--- src/rtl/fifo_status_ctrl_if.sv ---
// -----------------------------------------------------------------------------
// fifo_status_ctrl_if
// Bundle between a FIFO's push/pop requesters and its pointer/status controller.
//   master : requester side, drives CLR / WR_EN / RD_EN and observes the rest
//   slave  : controller side, drives accepts, addresses, pointers, count, flags
// Signals:
//   CLR                 synchronous flush request
//   WR_EN, RD_EN        push / pop requests
//   WR_ACC, RD_ACC      push / pop accepted this cycle (combinational)
//   WR_ADDR, RD_ADDR    storage array addresses (ADDR_W bits)
//   WR_PTR, RD_PTR      pointers including the wrap bit (ADDR_W+1 bits)
//   Count               occupancy 0..2^ADDR_W
//   Full, Empty, Almost_Full, Almost_Empty   registered status flags
//   Overflow, Underflow sticky error flags
// -----------------------------------------------------------------------------
interface fifo_status_ctrl_if #(
    parameter int ADDR_W = 8
);
    logic              CLR;
    logic              WR_EN;
    logic              RD_EN;
    logic              WR_ACC;
    logic              RD_ACC;
    logic [ADDR_W-1:0] WR_ADDR;
    logic [ADDR_W-1:0] RD_ADDR;
    logic [ADDR_W:0]   WR_PTR;
    logic [ADDR_W:0]   RD_PTR;
    logic [ADDR_W:0]   Count;
    logic              Full;
    logic              Empty;
    logic              Almost_Full;
    logic              Almost_Empty;
    logic              Overflow;
    logic              Underflow;

    modport master (
        output CLR, WR_EN, RD_EN,
        input  WR_ACC, RD_ACC, WR_ADDR, RD_ADDR, WR_PTR, RD_PTR, Count,
               Full, Empty, Almost_Full, Almost_Empty, Overflow, Underflow
    );

    modport slave (
        input  CLR, WR_EN, RD_EN,
        output WR_ACC, RD_ACC, WR_ADDR, RD_ADDR, WR_PTR, RD_PTR, Count,
               Full, Empty, Almost_Full, Almost_Empty, Overflow, Underflow
    );
endinterface

--- src/rtl/fifo_status_ctrl.sv ---
// -----------------------------------------------------------------------------
// fifo_status_ctrl
// Pointer and status controller for a power-of-two-deep, single-clock FIFO.
// Pointers carry an extra wrap bit; Full/Empty and the almost flags are
// registered from the next-state occupancy so they line up with the pointers.
// Ports:
//   CLK   clock, all state updates on the rising edge
//   RST   synchronous active-high reset
//   bus   fifo_status_ctrl_if.slave (flush, push/pop requests and accepts,
//         storage addresses, pointers, count, status and sticky error flags)
// Parameters:
//   ADDR_W    address width, depth = 2^ADDR_W
//   AF_LEVEL  Almost_Full when Count >= AF_LEVEL (1..2^ADDR_W)
//   AE_LEVEL  Almost_Empty when Count <= AE_LEVEL (0..2^ADDR_W-1)
// -----------------------------------------------------------------------------
module fifo_status_ctrl #(
    parameter int ADDR_W   = 8,
    parameter int AF_LEVEL = 2**ADDR_W - 2,
    parameter int AE_LEVEL = 2
) (
    input  logic              CLK,
    input  logic              RST,
    fifo_status_ctrl_if.slave bus
);
    localparam int              DEPTH   = 2**ADDR_W;
    localparam logic [ADDR_W:0] DEPTH_C = (ADDR_W+1)'(DEPTH);
    localparam logic [ADDR_W:0] AF_C    = (ADDR_W+1)'(AF_LEVEL);
    localparam logic [ADDR_W:0] AE_C    = (ADDR_W+1)'(AE_LEVEL);
    localparam logic            AF_RST  = (AF_LEVEL == 0);

    if (AF_LEVEL < 1 || AF_LEVEL > DEPTH) begin : g_bad_af_level
        $error("fifo_status_ctrl: AF_LEVEL %0d outside 1..%0d", AF_LEVEL, DEPTH);
    end
    if (AE_LEVEL < 0 || AE_LEVEL > DEPTH - 1) begin : g_bad_ae_level
        $error("fifo_status_ctrl: AE_LEVEL %0d outside 0..%0d", AE_LEVEL, DEPTH - 1);
    end

    function automatic logic flag_full(input logic [ADDR_W:0] cnt);
        return cnt == DEPTH_C;
    endfunction

    function automatic logic flag_af(input logic [ADDR_W:0] cnt);
        return cnt >= AF_C;
    endfunction

    function automatic logic flag_ae(input logic [ADDR_W:0] cnt);
        return cnt <= AE_C;
    endfunction

    logic            flush;
    logic            wr_acc;
    logic            rd_acc;
    logic [ADDR_W:0] wr_ptr_q, wr_ptr_d;
    logic [ADDR_W:0] rd_ptr_q, rd_ptr_d;
    logic [ADDR_W:0] count_q,  count_d;
    logic            full_q,   full_d;
    logic            empty_q,  empty_d;
    logic            af_q,     af_d;
    logic            ae_q,     ae_d;
    logic            ovf_q,    ovf_d;
    logic            unf_q,    unf_d;

    always_comb begin
        flush  = RST | bus.CLR;
        // Accepts look only at registered flags, so no enable reaches a
        // registered output combinationally.
        wr_acc = bus.WR_EN & ~full_q  & ~flush;
        rd_acc = bus.RD_EN & ~empty_q & ~flush;

        // Natural (ADDR_W+1)-bit wrap gives the modulo 2^(ADDR_W+1) increment.
        wr_ptr_d = wr_ptr_q + {{ADDR_W{1'b0}}, wr_acc};
        rd_ptr_d = rd_ptr_q + {{ADDR_W{1'b0}}, rd_acc};
        count_d  = count_q + {{ADDR_W{1'b0}}, wr_acc} - {{ADDR_W{1'b0}}, rd_acc};

        // Flags come from next-state count so they are valid with the pointers.
        full_d  = flag_full(count_d);
        empty_d = (count_d == '0);
        af_d    = flag_af(count_d);
        ae_d    = flag_ae(count_d);

        ovf_d   = ovf_q | (bus.WR_EN & full_q);
        unf_d   = unf_q | (bus.RD_EN & empty_q);
    end

    always_ff @(posedge CLK) begin
        if (RST || bus.CLR) begin
            wr_ptr_q <= '0;
            rd_ptr_q <= '0;
            count_q  <= '0;
            full_q   <= 1'b0;
            empty_q  <= 1'b1;
            af_q     <= AF_RST;
            ae_q     <= 1'b1;
            ovf_q    <= 1'b0;
            unf_q    <= 1'b0;
        end else begin
            wr_ptr_q <= wr_ptr_d;
            rd_ptr_q <= rd_ptr_d;
            count_q  <= count_d;
            full_q   <= full_d;
            empty_q  <= empty_d;
            af_q     <= af_d;
            ae_q     <= ae_d;
            ovf_q    <= ovf_d;
            unf_q    <= unf_d;
        end
    end

    assign bus.WR_ACC       = wr_acc;
    assign bus.RD_ACC       = rd_acc;
    assign bus.WR_ADDR      = wr_ptr_q[ADDR_W-1:0];
    assign bus.RD_ADDR      = rd_ptr_q[ADDR_W-1:0];
    assign bus.WR_PTR       = wr_ptr_q;
    assign bus.RD_PTR       = rd_ptr_q;
    assign bus.Count        = count_q;
    assign bus.Full         = full_q;
    assign bus.Empty        = empty_q;
    assign bus.Almost_Full  = af_q;
    assign bus.Almost_Empty = ae_q;
    assign bus.Overflow     = ovf_q;
    assign bus.Underflow    = unf_q;
endmodule

--- src/flat_wrapper.sv ---
// flat-port wrapper written by rule: the top's interface ports become plain ports
module fifo_status_ctrl_flat 
#(
    parameter int ADDR_W   = 8,
    parameter int AF_LEVEL = 2**ADDR_W - 2,
    parameter int AE_LEVEL = 2
)
  (CLK, RST, bus_CLR, bus_WR_EN, bus_RD_EN, bus_WR_ACC, bus_RD_ACC, bus_WR_ADDR, bus_RD_ADDR, bus_WR_PTR, bus_RD_PTR, bus_Count, bus_Full, bus_Empty, bus_Almost_Full, bus_Almost_Empty, bus_Overflow, bus_Underflow);
  fifo_status_ctrl_if #(.ADDR_W(ADDR_W)) bus_i ();
  input  logic CLK;
  input  logic RST;
  input wire logic [$bits(bus_i.CLR)-1:0] bus_CLR;
  input wire logic [$bits(bus_i.WR_EN)-1:0] bus_WR_EN;
  input wire logic [$bits(bus_i.RD_EN)-1:0] bus_RD_EN;
  output wire logic [$bits(bus_i.WR_ACC)-1:0] bus_WR_ACC;
  output wire logic [$bits(bus_i.RD_ACC)-1:0] bus_RD_ACC;
  output wire logic [$bits(bus_i.WR_ADDR)-1:0] bus_WR_ADDR;
  output wire logic [$bits(bus_i.RD_ADDR)-1:0] bus_RD_ADDR;
  output wire logic [$bits(bus_i.WR_PTR)-1:0] bus_WR_PTR;
  output wire logic [$bits(bus_i.RD_PTR)-1:0] bus_RD_PTR;
  output wire logic [$bits(bus_i.Count)-1:0] bus_Count;
  output wire logic [$bits(bus_i.Full)-1:0] bus_Full;
  output wire logic [$bits(bus_i.Empty)-1:0] bus_Empty;
  output wire logic [$bits(bus_i.Almost_Full)-1:0] bus_Almost_Full;
  output wire logic [$bits(bus_i.Almost_Empty)-1:0] bus_Almost_Empty;
  output wire logic [$bits(bus_i.Overflow)-1:0] bus_Overflow;
  output wire logic [$bits(bus_i.Underflow)-1:0] bus_Underflow;
  assign bus_i.CLR = bus_CLR;
  assign bus_i.WR_EN = bus_WR_EN;
  assign bus_i.RD_EN = bus_RD_EN;
  assign bus_WR_ACC = bus_i.WR_ACC;
  assign bus_RD_ACC = bus_i.RD_ACC;
  assign bus_WR_ADDR = bus_i.WR_ADDR;
  assign bus_RD_ADDR = bus_i.RD_ADDR;
  assign bus_WR_PTR = bus_i.WR_PTR;
  assign bus_RD_PTR = bus_i.RD_PTR;
  assign bus_Count = bus_i.Count;
  assign bus_Full = bus_i.Full;
  assign bus_Empty = bus_i.Empty;
  assign bus_Almost_Full = bus_i.Almost_Full;
  assign bus_Almost_Empty = bus_i.Almost_Empty;
  assign bus_Overflow = bus_i.Overflow;
  assign bus_Underflow = bus_i.Underflow;
  fifo_status_ctrl #(.ADDR_W(ADDR_W), .AF_LEVEL(AF_LEVEL), .AE_LEVEL(AE_LEVEL)) u_core (.CLK(CLK), .RST(RST), .bus(bus_i));
endmodule
--- config.mk ---
export PLATFORM = ihp-sg13g2
export DESIGN_NAME = fifo_status_ctrl_flat
export DESIGN_NICKNAME = d
export VERILOG_FILES = /design/src/rtl/fifo_status_ctrl_if.sv /design/src/rtl/fifo_status_ctrl.sv /design/src/flat_wrapper.sv
export SDC_FILE = /design/constraint.sdc
export NUM_CORES = 1
export LEC_CHECK = 0
export BUFFER_PORTS_ARGS = -buffer_cell sg13g2_buf_1
export CAP_MARGIN = 20
export CORE_MARGIN = 35
export CORE_UTILIZATION = 53
export CTS_BUF_LIST = sg13g2_buf_16
export DETAILED_ROUTE_END_ITERATION = 8
export PLACE_DENSITY = 0.81
export SETUP_SLACK_MARGIN = 0.2
export SYNTH_ARGS = -nofsm -noshare
export SYNTH_HDL_FRONTEND = slang
export SYNTH_SLANG_ARGS = --single-unit
export TNS_END_PERCENT = 30
--- constraint.sdc ---
create_clock -name CLK -period 1.62 [get_ports CLK]
set_input_delay 0.324 -clock CLK [delete_from_list [all_inputs] [get_ports CLK]]
set_output_delay 0.324 -clock CLK [all_outputs]
set_load 0.01 [all_outputs]
==> metrics, run 1 <==
n_diodes 0; setup clock skew after layout 1.562 ps; clock root buffer buf_16; top cell type's share of synthesized area 0.4717; Mapped Cells 215; maxcap violations 0; WL Metal2 4110 um; post-synthesis cell type count 31; Mapped Area 0.003427 mm^2; Crit path depth 9; GR Overflow Total 0; Layout Nets 311; P_sw 0.3485 mW; total chip power 2.299 mW; Reg clk slew, reported paths 20 ps; Slew HR 0.9112; R2R Path End u_core.bus.Almost_Empty; synth top area cells dfrbpq_1, nor2_1, xor2_1; Die Ht 150.4 um; worst path cell trace buf_1 > nor2b_2 > buf_8 > and4_1 > nand4_1 > a221oi_1 > buf_2 > nand2b_1 > o21ai_1; most frequent cells after synthesis dfrbpq_1, nor2_1, buf_1; GR Util All Layers 0.04699; RSZ-0062 raised after global routing yes; hold buffer count at cts 0; Final Hold Fails 0; max-fanout violation count 0; max-slew violations 0; reg2reg path depth 8; clk sinks 33; Synth warnings 1; sequential area share after synthesis 0.4717; Die X 150.4 um; Min-Delay Path Class flop to flop; Min Clock Period, post-route 1392 ps; register share of total power 0.484; Seq cells post-synth 33; Setup-failing EPs final 0; row count 20; period utilisation layout 0.8595; fin util 0.7338; Fin Setup TNS 0 ps; Syn Area/Cell 15.94 um^2; critical path fanouts, max 7; crit path buf inv count 3; Initial Utilization 0.5656; Cell Pwr Density 516.9 mW/mm^2; leading cell type by number of instances after synthesis dfrbpq_1; fin area 0.004447 mm^2; fraction of layout cells with a size suffix above 1 0.06431; Ports 56; WS Path Type input port to flop; Int Pwr 1.950 mW; Top Family by Delay on Critical Path simple AND/OR/NAND/NOR gates; WL/cell 25.00 um; via count 1693; TritonCTS clock tree built; Tap Cells 0; WL Metal4 273 um; Clock Latency Late Sink 160 ps; biggest area consumer among synthesized cells dfrbpq_1; hold slack 284.0 ps; Worst Setup SP bus_WR_EN; die area 0.02262 mm^2; CP max stage cell a221oi_1; Routed WL 7774 um; largest net degree at the start of global routing 9; reg2reg setup slack 300 ps; Max Fclk 718.2 MHz; Least-Margin Pin Slew 222.6 ps; CTS H-Tree Depth 3; GP Congestion 0.5292; combinational power share 0.030; Core Area 0.006060 mm^2; Pleak 124.5 nW; Clk pwr share 0.486; Layout area overhead 29.75%; Crit path largest cell delay 220 ps; vias per cell 5.444; Port Buffers 55; Data required, critical path 1650 ps; dpl cell area 0.003946 mm^2; global-route wire length before repair 11340 um; Startpoint Class input port; CP Data Arrival Time 1420 ps; DP HPWL 6138 um; DR pass1 iterations 4; outcome finished clean; Peak VDD IR 0.006467 V; DRC violations left 0; Top FF cell, synth dfrbpq_1; RR Startpoint u_core.bus.Full; routed wl Metal3 3390 um; switch share 0.1516; Max Root-Sink Buffers 2; initial antenna violation count 0; crit end category flop; cts bufs inserted 9; antenna viol nets, final 0; initial drt markers 89; Worst Hold Path Cells 2; vias in the first global route 1613; CP Capture Point u_core.bus.Almost_Empty
==> final cells by class <==
cell class	count	area, um^2
Clock inverter	7	38.10
Clock buffer	9	408.2
Timing Repair Buffer	75	573.4
Fill cell	297	1613
Inverter	4	21.77
Tie cell	33	239.5
Sequential cell	33	1617
Multi-Input combinational cell	150	1549
==> worst register-to-register path: stages (launching register included) <==
cell	delay, ps
dfrbpq_1	200
nand2b_1	160
nand4_1	90
buf_4	110
nand4_1	130
a221oi_1	220
buf_2	130
nand2b_1	90
o21ai_1	60
==> how the worst min path moves through the flow <==
| stage | startpoint | end | slack, ps |
|---|---|---|---|
| 2_1_floorplan | u_core.bus.Overflow | u_core.bus.Overflow | 290 |
| 3_3_place_gp | u_core.bus.Overflow | u_core.bus.Overflow | 290 |
| 3_5_place_dp | u_core.bus.Overflow | u_core.bus.Overflow | 280 |
| 4_1_cts | u_core.bus.Overflow | u_core.bus.Overflow | 290 |
| 5_1_grt | u_core.bus.Overflow | u_core.bus.Overflow | 300 |
| 6_report | u_core.bus.Overflow | u_core.bus.Overflow | 280 |
==> sequential cells by signal (all words and copies together) (netlist names) <==
name and flops:
u_core.bus.Almost_Full 1, u_core.bus.Underflow 1, u_core.bus.Almost_Empty 1, u_core.bus.Count 9
u_core.bus.Full 1, u_core.bus.Empty 1, u_core.bus.RD_PTR 9, u_core.bus.Overflow 1
u_core.bus.WR_PTR 9
==> power by group through the flow <==
stage	registers, mW	logic (mW)	clock network, mW
global placement	1.12	0.0636	0
global route	1.11	0.0770	1.17
detailed placement	1.12	0.0650	0
floorplan	1.12	0.0441	0
CTS	1.11	0.0659	1.13
finish	1.11	0.0692	1.12
==> kinds of logic (layout without fill, tap and decap cells) <==
family	Yosys count	in the layout	synth area share
and+or+nand+nor	94	94	0.2499
DFF	33	33	0.4717
buffers and inverters	31	95	0.07624
AOI/OAI and AO/OA	30	30	0.08886
xor gates and xnor gates	25	25	0.1059
other	1	33	0.002118
muxes	1	1	0.005294
==> metrics by stage <==
step	setup slack (ps)	instances
after global placement	77.18	290
after detailed placement	55.21	290
after global routing	184.6	311
final	227.6	311
after floorplan	267.2	247
after CTS	221.7	306
==> layer usage <==
metal | vias to the layer above | part of all wire | GRT usage
Metal1 | 894 | - | -
Metal2 | 736 | 0.53 | 0.1208
Metal3 | 63 | 0.44 | 0.07230
Metal4 | 0 | 0.035 | 0
Metal5 | - | 0 | 0
==> layout by cell type, fill, tap and decap left out, drive strengths merged, types with 5 or more instances in the layout <==
cell type	instances
inv	11
o21ai	11
and2	10
a22oi	8
and4	6
tiehi	33
nand4	8
nand2	9
xor2	15
xnor2	10
dfrbpq	33
buf	84
nor2	33
a21oi	7
nand3	8
nand2b	5
==> repair_timing <==
action | in CTS | in global routing
gates resized for setup | 0 | 5
setup buffers | 0 | 5
endpoints found under the setup margin | 0 | 4
Power figures use the tool's default switching activity.
==> inputs of run 2 (changes only) <==
- MAX_ROUTING_LAYER: default -> Metal4
==> run 2 against run 1 <==
- setup slack improved by 13 ps
- largest power group unchanged
- total power hardly changed
- cell count unchanged
- register-to-register slack hardly changed
- clock skew is essentially flat
- sequential share of layout area did not move
==> metrics, run 2 (synthesized netlist as in run 1, its figures left out) <==
Final Hold Fails 0 (unchanged); Min Clock Period, post-route 1380 ps (was 1392 ps); RR Startpoint u_core.bus.Count[4] (was u_core.bus.Full); Max Fclk 724.7 MHz (was 718.2 MHz); cts bufs inserted 9 (unchanged); clock root buffer buf_16 (unchanged); WS Path Type input port to flop (unchanged); Layout area overhead 29.75% (unchanged); Cell Pwr Density 517.3 mW/mm^2 (was 516.9 mW/mm^2); TritonCTS clock tree built (unchanged); Setup-failing EPs final 0 (unchanged); antenna viol nets, final 0 (unchanged); Peak VDD IR 0.006462 V (was 0.006467 V); reg2reg path depth 7 (was 8); crit end category flop (unchanged); period utilisation layout 0.8518 (was 0.8595); commonest non-fill, non-tap cells in the layout buf_1, dfrbpq_1, tiehi (unchanged); Port Buffers 55 (unchanged); Min-Delay Path Class flop to flop (unchanged); Reg clk slew, reported paths 20 ps (about the same); clk sinks 33 (unchanged); Max Root-Sink Buffers 2 (unchanged); Pleak 124.5 nW (unchanged); max-slew violations 0 (unchanged); most common cell after layout, fill and taps aside buf_1 (unchanged); reg2reg setup slack 310 ps (was 300 ps); largest net degree at the start of global routing 9 (unchanged); Ports 56 (unchanged); critical path fanouts, max 7 (unchanged); fraction of layout cells with a size suffix above 1 0.06431 (unchanged); R2R Path End u_core.bus.Almost_Empty (unchanged); max-fanout violation count 0 (unchanged); Die Ht 150.4 um (unchanged); DRC violations left 0 (unchanged); Initial Utilization 0.5656 (unchanged); Die X 150.4 um (unchanged); DR pass1 iterations 4 (unchanged); n_diodes 0 (unchanged); WL/cell 25.04 um (was 25.00 um); die area 0.02262 mm^2 (unchanged); row count 20 (unchanged); GR Util All Layers 0.06481 (was 0.04699); DP HPWL 6138 um (unchanged); vias per cell 5.370 (was 5.444); Worst Hold Path Cells 2 (unchanged); initial antenna violation count 0 (unchanged); vias in the first global route 1626 (was 1613); CTS H-Tree Depth 3 (unchanged); via count 1670 (was 1693); Least-Margin Pin Slew 219.7 ps (was 222.6 ps); Core Area 0.006060 mm^2 (unchanged); Fin Setup TNS 0 ps (unchanged); initial drt markers 107 (was 89); global-route wire length before repair 11370 um (was 11340 um); GP Congestion 0.6574 (was 0.5292); Data required, critical path 1650 ps (about the same); Clock Latency Late Sink 160 ps (about the same); setup clock skew after layout 1.452 ps (was 1.562 ps); maxcap violations 0 (unchanged); outcome finished clean (unchanged); worst hold start u_core.bus.Overflow (unchanged); Slew HR 0.9124 (was 0.9112); Startpoint Class input port (unchanged); CP Data Arrival Time 1410 ps (was 1420 ps); Tap Cells 0 (unchanged); Layout Nets 311 (unchanged); RSZ-0062 raised after global routing yes (unchanged); GR Overflow Total 0 (unchanged); fin util 0.7338 (unchanged); Hold Path Sink u_core.bus.Overflow (unchanged); Routed WL 7786 um (was 7774 um)
## run 2: cell counts in the layout (fill, tap and decap cells not counted)
No cell type changed its count.
## run 2: layout make-up
type / count / area (um^2)
Timing Repair Buffer: 75 / 573.4
Inverter: 4 / 21.77
Tie cell: 33 / 239.5
Sequential cell: 33 / 1617
Multi-Input combinational cell: 150 / 1549
Clock inverter: 7 / 38.10
Fill cell: 297 / 1613
Clock buffer: 9 / 408.2
## run 2: what timing repair did
item | 4_1_cts | 5_1_grt
setup buffers | 0 | 5
hold buffers | 0 | 0
setup endpoints to repair | 0 | 4
resized for setup | 0 | 5
## run 2: power by group
group	switching (mW)	internal, mW	total, mW
sequential	0.00533	1.11	1.11
clock	0.300	0.818	1.12
combinational	0.0444	0.0249	0.0693
total	0.350	1.95	2.30
## run 2: worst max path at each step
| stage | slack [ps] | startpoint | end |
|---|---|---|---|
| global route | 190 | bus_WR_EN | u_core.bus.Almost_Empty |
| detailed placement | 60 | bus_WR_EN | u_core.bus.Almost_Empty |
| global placement | 80 | bus_RD_EN | u_core.bus.Empty |
| floorplan | 270 | bus_WR_EN | u_core.bus.WR_PTR[8] |
| finish | 240 | bus_WR_EN | u_core.bus.Almost_Empty |
| CTS | 220 | bus_WR_EN | u_core.bus.Almost_Empty |
## run 2: routing by layer
| layer | track usage | routed length, um |
|---|---|---|
| Metal5 | - | 0 |
| Metal4 | 0 | 208 |
| Metal2 | 0.1202 | 4134 |
| Metal3 | 0.07230 | 3443 |
## run 2: worst max-delay path, cell delays in order
cell      delay [ps]
buf_1             70
nor2b_2          120
buf_8             90
and4_1           180
nand4_1          130
a221oi_1         220
buf_2            130
nand2b_1          80
o21ai_1           60
## run 2: stage by stage
step           cell area (um^2)  setup slack (ps)  hold slack (ps)  instances  total power [mW]
2_1_floorplan              3660             267.2            286.9        247             1.164
3_3_place_gp               3946             77.18            285.0        290             1.184
6_report                   4447             240.2            287.5        311             2.300
4_1_cts                    4393             221.7            288.0        306             2.312
5_1_grt                    4447             186.3            300.8        311             2.359
3_5_place_dp               3946             55.21            281.4        290             1.185
==> inputs of run 3 (changes only) <==
- ABC_CLOCK_PERIOD_IN_PS: default -> 1620
- CORE_UTILIZATION: 53 -> 44
- PLACE_DENSITY: 0.81 -> 0.69
==> run 3 against run 2 <==
- via count fell by 1.9%
- first-iteration DRC count rose by 35%
- wire length fell by 4.9%
- critical path type unchanged
- highest routed layer unchanged
- critical path depth fell by 1
- total power barely moved
- combinational power fell by 8.4%
==> metrics, run 3 (synthesized netlist as in run 1, its figures left out) <==
GR Overflow Total 0 (unchanged); Fin Setup TNS 0 ps (unchanged); largest net degree at the start of global routing 9 (unchanged); initial antenna violation count 0 (unchanged); Clock Latency Late Sink 160 ps (about the same); Initial Utilization 0.4692 (was 0.5656); reg2reg path depth 7 (unchanged); reg2reg setup slack 260 ps (was 310 ps); outcome finished clean (unchanged); Worst Setup SP bus_WR_EN (unchanged); WS Path Type input port to flop (unchanged); Die Ht 158.3 um (was 150.4 um); clock root buffer buf_16 (unchanged); Startpoint Class input port (unchanged); GP Congestion 0.6524 (was 0.6574); Finished Layout Cells 311 (unchanged); TritonCTS clock tree built (unchanged); Reg clk slew, reported paths 20 ps (about the same); most common cell after layout, fill and taps aside buf_1 (unchanged); DR pass1 iterations 4 (unchanged); Least-Margin Pin Slew 186.1 ps (was 219.7 ps); DRC violations left 0 (unchanged); Routed WL 7403 um (was 7786 um); RSZ-0062 raised after global routing no (was yes); placed cells 290 (unchanged); n_diodes 0 (unchanged); Layout area overhead 29.17% (was 29.75%); RR Startpoint u_core.bus.Count[0] (was u_core.bus.Count[4]); cts bufs inserted 9 (unchanged); initial drt markers 144 (was 107); Pleak 199.0 nW (was 124.5 nW); CP Capture Point u_core.bus.Almost_Full (was u_core.bus.Almost_Empty); DP HPWL 5963 um (was 6138 um); global-route wire length before repair 11130 um (was 11370 um); Min-Delay Path Class flop to flop (unchanged); Core Area 0.007305 mm^2 (was 0.006060 mm^2); Max Root-Sink Buffers 2 (unchanged); clk sinks 33 (unchanged); vias per cell 5.267 (was 5.370); Tap Cells 0 (unchanged); die area 0.02505 mm^2 (was 0.02262 mm^2); commonest non-fill, non-tap cells in the layout buf_1, dfrbpq_1, tiehi (unchanged); fraction of layout cells with a size suffix above 1 0.05788 (was 0.06431); Die X 158.3 um (was 150.4 um); critical path fanouts, max 4 (was 7); Cell Pwr Density 519.5 mW/mm^2 (was 517.3 mW/mm^2); via count 1638 (was 1670); maxcap violations 0 (unchanged); max-slew violations 0 (unchanged); Max Fclk 731.5 MHz (was 724.7 MHz); crit end category flop (unchanged); WL/cell 23.80 um (was 25.04 um); setup clock skew after layout 2.735 ps (was 1.452 ps); GR Util All Layers 0.05626 (was 0.06481); Slew HR 0.9258 (was 0.9124); row count 22 (was 20); antenna viol nets, final 0 (unchanged); period utilisation layout 0.8438 (was 0.8518); Final Hold Fails 0 (unchanged); Port Buffers 55 (unchanged); vias in the first global route 1726 (was 1626); Min Clock Period, post-route 1367 ps (was 1380 ps); max-fanout violation count 0 (unchanged); Ports 56 (unchanged); Data required, critical path 1650 ps (about the same); CTS H-Tree Depth 3 (unchanged); Setup-failing EPs final 0 (unchanged); Peak VDD IR 0.005168 V (was 0.006462 V); Layout Nets 311 (unchanged); CP Data Arrival Time 1390 ps (was 1410 ps); R2R Path End u_core.bus.Almost_Full (was u_core.bus.Almost_Empty)
## run 3: cell count changes in the layout (fill, tap and decap cells not counted)
cell      before  now
buf_1         70   72
buf_4          1    0
buf_8          1    0
nand2b_2       1    2
mux2_1         0    1
mux2_2         1    0
nand2b_1       4    3
## run 3: metrics by stage
| stage | power (mW) | area (um^2) | util | hold WS [ps] | setup WS, ps |
|---|---|---|---|---|---|
| 5_1_grt | 2.359 | 4427 | 0.6061 | 312.7 | 188.8 |
| 6_report | 2.300 | 4427 | 0.6061 | 289.1 | 253.0 |
| 3_3_place_gp | 1.181 | 3928 | 0.5378 | 275.6 | 94.88 |
| 4_1_cts | 2.314 | 4375 | 0.5989 | 282.8 | 206.9 |
| 2_1_floorplan | 1.164 | 3660 | - | 286.9 | 267.2 |
| 3_5_place_dp | 1.182 | 3928 | 0.5378 | 276.2 | 50.94 |
## run 3: layout make-up
class                           instances  area, um^2
Fill cell                             414        2878
Sequential cell                        33        1617
Multi-Input combinational cell        150        1553
Timing Repair Buffer                   75       549.8
Clock buffer                            9       408.2
Tie cell                               33       239.5
Clock inverter                          7       38.10
Inverter                                4       21.77
## run 3: how the worst min path moves through the flow
stage                          from                    to  slack (ps)  cells past startpoint
2_1_floorplan   u_core.bus.Overflow   u_core.bus.Overflow         290                      2
3_3_place_gp    u_core.bus.Overflow   u_core.bus.Overflow         280                      2
3_5_place_dp    u_core.bus.Overflow   u_core.bus.Overflow         280                      2
4_1_cts         u_core.bus.Overflow   u_core.bus.Overflow         280                      2
5_1_grt        u_core.bus.Underflow  u_core.bus.Underflow         310                      2
6_report       u_core.bus.Underflow  u_core.bus.Underflow         290                      2
## run 3: where the power goes
part           switching, mW  internal (mW)  total [mW]
clock                  0.305          0.818        1.12
sequential           0.00534           1.11        1.11
combinational         0.0416         0.0218      0.0635
## run 3: worst max-delay path, stage by stage
cell	delay, ps
buf_2	70
nor2b_2	140
and4_1	200
nand4_1	120
a221oi_1	220
buf_1	120
nand4_1	90
o21ai_1	100
## run 3: metal layers
metal	part of all wire	wire length, um	vias to the layer above	GRT usage
Metal2	0.49	3658	713	0.09365
Metal4	0.017	129	0	0
Metal1	-	-	896	-
Metal3	0.49	3615	29	0.07117
Metal5	0	0	-	-
## run 3: what timing repair did
item | 4_1_cts | 5_1_grt
setup buffers | 0 | 5
gates resized for setup | 0 | 6
endpoints found under the setup margin | 0 | 5
hold buffers | 0 | 0
